## src/rtl/ptos_pkg.sv

```systemverilog
// Shared types and constants for the multi-lane parallel-to-serial IDLE transmitter.
package ptos_pkg;

  typedef enum logic [1:0] {
    OFF,
    WARMUP,
    RUN
  } ptos_state_e;

  typedef enum logic [1:0] {
    LOAD_ZERO,
    LOAD_IDLE,
    LOAD_DATA
  } load_sel_e;

  localparam logic [7:0] K28_5 = 8'hBC;

  // Counter width that stays legal when the range collapses to a single value.
  function automatic int cnt_width(input int n);
    return (n > 1) ? $clog2(n) : 1;
  endfunction

endpackage

```

## src/rtl/ptos_lane_shifter.sv

```systemverilog
// One serial lane: parallel load of a symbol, then one bit per clock from the selected edge.
module ptos_lane_shifter #(
  parameter int WIDTH     = 8,
  parameter bit MSB_FIRST = 1'b1
) (
  input  logic             clk,
  input  logic             reset,
  input  logic             load,
  input  logic [WIDTH-1:0] value,
  output logic             serial
);

  logic [WIDTH-1:0] sr;

  always_ff @(posedge clk) begin
    if (reset) begin
      sr <= '0;
    end else if (load) begin
      sr <= value;
    end else if (MSB_FIRST) begin
      sr <= {sr[WIDTH-2:0], 1'b0};
    end else begin
      sr <= {1'b0, sr[WIDTH-1:1]};
    end
  end

  assign serial = MSB_FIRST ? sr[WIDTH-1] : sr[0];

endmodule

```

## src/rtl/ptos_idle_multilane.sv

```systemverilog
// Multi-lane serialiser: MIN_IDLE warm-up IDLEs after activation, then data or IDLE filler
// on a shared WIDTH-clock symbol boundary; one-cycle in_ready pulse at each accepting boundary.
module ptos_idle_multilane
  import ptos_pkg::*;
#(
  parameter int               WIDTH     = 8,
  parameter int               LANES     = 2,
  parameter logic [WIDTH-1:0] IDLE_SYM  = WIDTH'(K28_5),
  parameter int               MIN_IDLE  = 4,
  parameter bit               MSB_FIRST = 1'b1
) (
  input  logic                   clk,
  input  logic                   reset,
  input  logic                   active,
  input  logic [LANES*WIDTH-1:0] in_data,
  input  logic                   in_valid,
  output logic                   in_ready,
  output logic [LANES-1:0]       out_serial,
  output logic                   sym_start,
  output logic                   is_idle,
  output logic                   link_up
);

  localparam int CNT_W  = cnt_width(WIDTH);
  localparam int IDLE_W = cnt_width(MIN_IDLE + 1);

  ptos_state_e       state, state_nxt;
  logic [CNT_W-1:0]  cnt, cnt_nxt;
  logic [IDLE_W-1:0] idle_cnt, idle_nxt;
  logic              is_idle_nxt;
  logic              boundary;
  logic              load;
  load_sel_e         load_sel;

  assign boundary = (cnt == CNT_W'(WIDTH - 1));

  // Reset gates the handshake so no symbol is accepted on an edge that discards it.
  assign in_ready = !reset && active && boundary &&
                    ((state == RUN) ||
                     ((state == WARMUP) && (idle_cnt == IDLE_W'(MIN_IDLE))));

  assign link_up = (state == RUN);

  always_comb begin
    state_nxt   = state;
    cnt_nxt     = cnt;
    idle_nxt    = idle_cnt;
    is_idle_nxt = is_idle;
    load        = 1'b0;
    load_sel    = LOAD_ZERO;
    unique case (state)
      OFF: begin
        cnt_nxt = '0;
        if (active) begin
          state_nxt   = WARMUP;
          load        = 1'b1;
          load_sel    = LOAD_IDLE;
          idle_nxt    = IDLE_W'(1);
          is_idle_nxt = 1'b1;
        end
      end
      WARMUP, RUN: begin
        cnt_nxt = boundary ? '0 : cnt + CNT_W'(1);
        if (boundary) begin
          load = 1'b1;
          if (!active) begin
            state_nxt   = OFF;
            load_sel    = LOAD_ZERO;
            idle_nxt    = '0;
            is_idle_nxt = 1'b0;
          end else if ((state == WARMUP) && (idle_cnt < IDLE_W'(MIN_IDLE))) begin
            load_sel    = LOAD_IDLE;
            idle_nxt    = idle_cnt + IDLE_W'(1);
            is_idle_nxt = 1'b1;
          end else begin
            state_nxt = RUN;
            if (in_valid) begin
              load_sel    = LOAD_DATA;
              is_idle_nxt = 1'b0;
            end else begin
              load_sel    = LOAD_IDLE;
              is_idle_nxt = 1'b1;
            end
          end
        end
      end
      default: begin
        state_nxt = OFF;
        cnt_nxt   = '0;
      end
    endcase
  end

  always_ff @(posedge clk) begin
    if (reset) begin
      state     <= OFF;
      cnt       <= '0;
      idle_cnt  <= '0;
      is_idle   <= 1'b0;
      sym_start <= 1'b0;
    end else begin
      state     <= state_nxt;
      cnt       <= cnt_nxt;
      idle_cnt  <= idle_nxt;
      is_idle   <= is_idle_nxt;
      sym_start <= (state_nxt != OFF) && (cnt_nxt == '0);
    end
  end

  for (genvar i = 0; i < LANES; i++) begin : g_lane
    logic [WIDTH-1:0] value;

    always_comb begin
      value = '0;
      unique case (load_sel)
        LOAD_IDLE: value = IDLE_SYM;
        LOAD_DATA: value = in_data[i*WIDTH +: WIDTH];
        default:   value = '0;
      endcase
    end

    ptos_lane_shifter #(
      .WIDTH     (WIDTH),
      .MSB_FIRST (MSB_FIRST)
    ) u_shifter (
      .clk    (clk),
      .reset  (reset),
      .load   (load),
      .value  (value),
      .serial (out_serial[i])
    );
  end

endmodule

```

## config.mk

```make
export PLATFORM = ihp-sg13g2
export DESIGN_NAME = ptos_idle_multilane
export DESIGN_NICKNAME = d
export VERILOG_FILES = /design/src/rtl/ptos_pkg.sv /design/src/rtl/ptos_lane_shifter.sv /design/src/rtl/ptos_idle_multilane.sv
export SDC_FILE = /design/constraint.sdc
export NUM_CORES = 1
export LEC_CHECK = 0
export BUFFER_PORTS_ARGS = -buffer_cell sg13g2_buf_4
export CORE_MARGIN = 20
export CORE_UTILIZATION = 45
export CTS_BUF_LIST = sg13g2_buf_8
export DETAILED_ROUTE_END_ITERATION = 8
export PLACE_DENSITY = 0.73
export RECOVER_POWER = 50
export SYNTH_ARGS = -nofsm -noshare
export SYNTH_HDL_FRONTEND = slang
export SYNTH_SLANG_ARGS = --single-unit
```

## constraint.sdc

```tcl
create_clock -name clk -period 0.85 [get_ports clk]
set_input_delay 0.0425 -clock clk [delete_from_list [all_inputs] [get_ports clk]]
set_output_delay 0.0425 -clock clk [all_outputs]
set_load 0.005 [all_outputs]
```

Word level (Yosys, flattened, before mapping)
Index checks and enable logic that the tools add are counted.
{ "word_totals": {"ramBits": 0, "latch_bits": 0, "ff_bits": 26, "rom_bits": 0, "memories": 0, "out_inout_bits": 6} }
{ "classes": {"n_reduce_logical": 16, "muxes": 31, "div": 0, "bitwise": 1, "n_mul": 0, "n_eq_ne": 9, "addsub": 2, "shift": 0, "order_cmp": 1} }
{ "op_table": {"columns": ["op", "count"], "rows": [
  ["8-bit case mux with 2 select lines", 2],
  ["3-bit two-way mux", 6],
  ["2-bit two-way mux", 8],
  ["8-bit two-way mux", 2],
  ["1-bit two-way mux", 8],
  ["2-bit case mux with 2 select lines", 2],
  ["3-bit by 1-bit adder with 3-bit output, second input constant", 2],
  ["3-bit == test, second input constant", 2],
  ["1-bit logical AND", 6],
  ["3-bit case mux with 2 select lines", 1],
  ["2-bit by 1-bit == test with 1-bit output, second input constant", 2],
  ["2-bit == test, second input constant", 2],
  ["2-bit inequality test, second input constant", 2],
  ["1-bit case mux with 2 select lines", 2],
  ["4-bit AND reduction", 1],
  ["2-bit nonzero test", 2],
  ["2-bit OR reduction", 2],
  ["3-bit zero test", 1],
  ["3-bit less-than comparator, second input constant", 1],
  ["3-bit inequality test, second input constant", 1],
  ["3-bit AND reduction", 1],
  ["2-bit zero test", 1],
  ["1-bit zero test", 1],
  ["1-bit logical OR", 1],
  ["1-bit NOT", 1]
]} }

Depth between registers and ports, before layout
{ "logic_depth": {"ltp_word": 9, "mapped_depth": 6, "ltp_nobuf": 4} }

By module
A second synthesis with hierarchy kept.
{ "hier_totals": {"cells_unflattened": 176, "area_unflattened_um2": 2630.8} }
{ "by_module_without_submodules": {"columns": ["module", "instances", "area_each_um2", "cells_per_inst"], "rows": [
  ["ptos_idle_multilane", 1, 1393.4, 110],
  ["ptos_lane_shifter", 2, 618.7, 33]
]} }

Worst setup path after synthesis
OpenSTA, ideal clock, no wires.
{ "synth_timing": {"path_kind": "register to register", "from": "reg cnt[0]", "to": "reg g_lane[0].u_shifter.sr[1]", "t_arrival_ps": 766, "stages_incl_launch_ff": 7, "setup_ps": 128, "required_ps": 722, "path_buffers": 2, "synth_period_minus_slack_ps": 894, "path_slack_ps": -44, "path_cell_list": "dfrbpq_1 > nand3_1 > buf_4 > nor2_2 > buf_8 > nand4_1 > o21ai_1"} }
{ "synth_between": {"elab_chain_len": 6, "elab_cells_between_ends": 9, "cone_classes": "eq/ne: 3; mux: 6"} }
{ "synth_lines": {"columns": ["item", "line_no", "source"], "rows": [
  ["from (decl)", "ptos_idle_multilane.sv:28", "logic [CNT_W-1:0] cnt, cnt_nxt;"],
  ["from (signal assigned)", "ptos_idle_multilane.sv:103", "cnt <= cnt_nxt;"],
  ["3-bit == test (*)", "ptos_idle_multilane.sv:35", "assign boundary = (cnt == CNT_W'(WIDTH - 1));"],
  ["2-bit two-way mux", "ptos_idle_multilane.sv:64", "if (boundary) begin"],
  ["2-bit case mux with 2 select lines", "ptos_idle_multilane.sv:51", "unique case (state)"],
  ["2-bit == test or 2-bit by 1-bit == test with 1-bit output (tied branches)", "ptos_idle_multilane.sv:115", "unique case (load_sel)"],
  ["8-bit case mux with 2 select lines", "ptos_idle_multilane.sv:115", null],
  ["8-bit two-way mux (*)", "ptos_lane_shifter.sv:18", "end else if (load) begin"],
  ["to (signal assigned)", "ptos_lane_shifter.sv:19", "sr <= value;"],
  ["to (signal assigned)", "ptos_lane_shifter.sv:21", "sr <= {sr[WIDTH-2:0], 1'b0};"],
  ["to (signal assigned)", "ptos_lane_shifter.sv:23", "sr <= {1'b0, sr[WIDTH-1:1]};"],
  ["to (decl)", "ptos_lane_shifter.sv:13", "logic [WIDTH-1:0] sr;"]
]} }
Every way passes the cells marked *; elsewhere a longest branch is shown, timed or not.
A chain may end at the register's enable or synchronous reset.

Worst setup path after layout
{ "layout_timing": {"from": "reg state[1]", "to": "out in_ready"} }
{ "layout_between": {"elab_chain_len": 4, "elab_cells_between_ends": 5, "cone_classes": "eq/ne: 2; reduce/logical: 3"} }
{ "layout_lines": {"columns": ["item", "line_no", "source"], "rows": [
  ["from (decl)", "ptos_idle_multilane.sv:27", "ptos_state_e state, state_nxt;"],
  ["from (signal assigned)", "ptos_idle_multilane.sv:102", "state <= state_nxt;"],
  ["2-bit by 1-bit == test with 1-bit output", "ptos_idle_multilane.sv:40", "((state == WARMUP) && (idle_cnt == IDLE_W'(MIN_IDLE))));"],
  ["1-bit logical AND", "ptos_idle_multilane.sv:40", null],
  ["1-bit logical OR (*)", "ptos_idle_multilane.sv:39", "((state == RUN) ||"],
  ["1-bit logical AND (*)", "ptos_idle_multilane.sv:38", "assign in_ready = !reset && active && boundary &&"],
  ["to (decl)", "ptos_idle_multilane.sv:17", "output logic in_ready,"]
]} }
Marked as above.

==> metrics.csv <==
stage,metric,value,unit
outcome,status,"complete, but fails checks",
outcome,violated checks,negative setup slack,
setup_path,cell count of the worst reg-to-reg path,5,
clock_tree,CTS Buffer Depth,2,
pwr,Pwr Density,764.1,nW/um^2
place,Detailed Place HPWL,3.843,mm
pwr,clock share of power,0.277,
place,Buffers on Ports,25,
clock_tree,clock sink count,26,
setup_path,Worst setup EP type,output port,
logic_synthesis,ys flop type,dfrbpq_1,
clock_tree,CTS tree,done,
setup_path,maximum fanout along the worst path,5,
clock_tree,Root Buffer,buf_8,
timing,setup ws final,-0.07238,ns
timing,worst slew pin tran,0.1794,ns
final_layout,Util after Layout,0.6549,
pwr,sequential share of power,0.646,
pwr,leakage dissipation,0.1417,uW
routing,WL final,4.890,mm
routing,DRT antenna net count,0,
timing,post-route clock period utilization,1.085,
timing,endpoints failing hold,0,
setup_path,reg-to-reg setup timing slack,-0.07,ns
timing,pins over their fanout limit,0,
logic_synthesis,syn avg cell area,17.26,sq um
final_layout,fill cell count,263,
worst_hold_path,worst hold path type,in2reg,
logic_synthesis,top cell type's share of synthesized area,0.5022,
logic_synthesis,synthesized instance count,147,
logic_synthesis,Area contributors post-synth,"dfrbpq_1, nand4_1, buf_8",
logic_synthesis,yosys warns,1,
logic_synthesis,register bit total from synthesis,26,
setup_path,CP startpoint kind,register,
final_layout,antenna cells,0,
clock_tree,Post-CTS Hold Buffers,0,
flow_run,maxcap violations,0,
logic_synthesis,"Cell Area, Synth",2537,sq um
final_layout,final net count,260,
floorplanning,Core Rows,19,
timing,Slew headroom,0.9285,
final_layout,share of cells above drive strength 1,0.2573,
clock_tree,maximum level of the CTS H-tree,2,
global_routing,All-Layer GR Usage,0.05319,
global_routing,largest net degree at the start of global routing,9,
pwr,Psw,413.1,uW
logic_synthesis,Netlist cell types,30,
global_routing,number of global-route vias before repair,1307,
routing,DRC,0,
routing,DR vias,1310,
setup_path,critical path data arrival time,0.88,ns
final_layout,P&R area growth vs syn,38.84,%
routing,vias per cell,5.436,
clock_tree,clock latency on the worst-skew pair,0.14,ns
timing,Final Critical Period,0.9224,ns
routing,Metal3 WL,2.097,mm
global_routing,total grt overflow,0,
timing,Clock Skews,0.002487,ns
floorplanning,core box area,5378,sq um
pwr,Peak VDD IR,3.796,mV
routing,Metal2 wire length,2.710,mm
routing,DR WL Metal4,83,um
pwr,Internal,2278,uW
floorplanning,chip height,115.1,um
floorplanning,# Taps,0,
routing,Iter 0 DRT Violations,86,
floorplanning,die span in x,115.1,um
global_routing,initial antenna violation count,0,
pwr,Comb power frac,0.077,
timing,RSZ-0062 raised after global routing,true,
worst_hold_path,worst hold path depth,2,
routing,drt first pass iters,4,
timing,Final Max Slew Viols,0,
logic_synthesis,largest area contributor in the netlist,dfrbpq_1,
floorplanning,Starting Density,0.4717,
timing,fmax,1084,MHz
pwr,switch share,0.1535,
routing,Avg WL per Cell,20.29,um
timing,Total Neg Setup Slack,-1.106,ns
place,GPL Wtd Cong,0.4873,
clock_tree,CTS Buf Count,5,
floorplanning,num ports,26,
setup_path,critical path required time,0.81,ns
setup_path,critical setup path kind,reg2out,
global_routing,first-pass GRT wire length,7.639,mm
clock_tree,"CTS clk-pin slew, worst paths",0.03,ns
routing,Max Used Layer,Metal4,
floorplanning,die area,13240,sq um
logic_synthesis,post-synthesis sequential area ratio,0.5022,
timing,setup violators final,20,
path summary, 6_finish.rpt:
path | start | end
worst max register to register | cnt[2] | idle_cnt[2]
worst min-delay path | in_data[8] | g_lane[1].u_shifter.sr[0]
worst max-delay path | state[1] | in_ready
worst min register to register | g_lane[1].u_shifter.sr[0] | g_lane[1].u_shifter.sr[1]
state kept, by name (all words and copies together) (netlist names):
name,count
is_idle,1
cnt,3
state,2
sym_start,1
idle_cnt,3
g_lane.u_shifter.sr,16
layout make-up:
type | count | area, sq um | share of cell area
Timing Repair Buffer | 73 | 825.6 | 0.2344
Clock inverter | 3 | 16.33 | 0.004637
Multi-Input combinational cell | 105 | 1072 | 0.3045
Inverter | 3 | 16.33 | 0.004637
Clock buffer | 5 | 117.9 | 0.03349
Tie cell | 26 | 188.7 | 0.05358
Sequential cell | 26 | 1285 | 0.3648
cells by family after synthesis:
family | after synthesis | share of synthesized area
flops | 26 | 0.5022
xor+xnor | 4 | 0.02289
simple gates | 80 | 0.3047
compound gates | 21 | 0.08508
other cells | 1 | 0.002861
buf+inv | 15 | 0.08226
placed cells by master, fill, tap and decap left out, types with 8 or more instances in the layout:
cell       n
buf_1     29
buf_2     11
buf_4     25
buf_8      9
dfrbpq_1  20
nand2_1   16
nand3_1   13
nand4_1   17
o21ai_1    8
tiehi     26
synthesized netlist by cell type (4+ instances only):
library cell,n
dfrbpq_1,26
nand4_1,17
nand2_1,16
nand3_1,13
nor3_1,9
o21ai_1,8
a21oi_1,6
nand2b_1,6
buf_8,5
nor2b_1,4
stage by stage:
stage | area (sq um) | power [uW] | hold WS [ns] | instances | setup slack, ns
3_5_place_dp | 3271 | 1949 | 0.1947 | 226 | -0.07216
3_3_place_gp | 3271 | 1942 | 0.1935 | 226 | -0.05079
2_1_floorplan | 2722 | 1846 | 0.1290 | 172 | -0.007513
5_1_grt | 3522 | 2775 | 0.03817 | 241 | -0.1442
6_report | 3522 | 2691 | 0.04703 | 241 | -0.07238
4_1_cts | 3449 | 2701 | 0.03936 | 238 | -0.07447
power by group through the flow:
stage | logic, uW | registers (uW) | clock network [uW]
2_1_floorplan | 101 | 1750 | 0
3_3_place_gp | 192 | 1750 | 0
3_5_place_dp | 196 | 1750 | 0
4_1_cts | 198 | 1740 | 764
5_1_grt | 225 | 1740 | 808
6_report | 206 | 1740 | 747
timing repair:
action,in CTS,in global routing
hold endpoints to repair,0,0
gates resized for setup,4,11
setup endpoints to repair,22,27
setup buffers,4,3
pin swaps,7,5
critical path, stage by stage, from the launching register on:
cell and delay (ns):
dfrbpq_2 0.21, nand3b_1 0.14, buf_1 0.09, nor3_1 0.08, o21ai_1 0.08, inv_1 0.04, buf_4 0.09
per-layer routing:
layer,up-vias,global-route usage
Metal1,707,-
Metal2,582,0.1368
Metal3,21,0.08258
Metal4,0,0
Metal5,-,0
No activity file was read; power rests on OpenSTA's default activity.
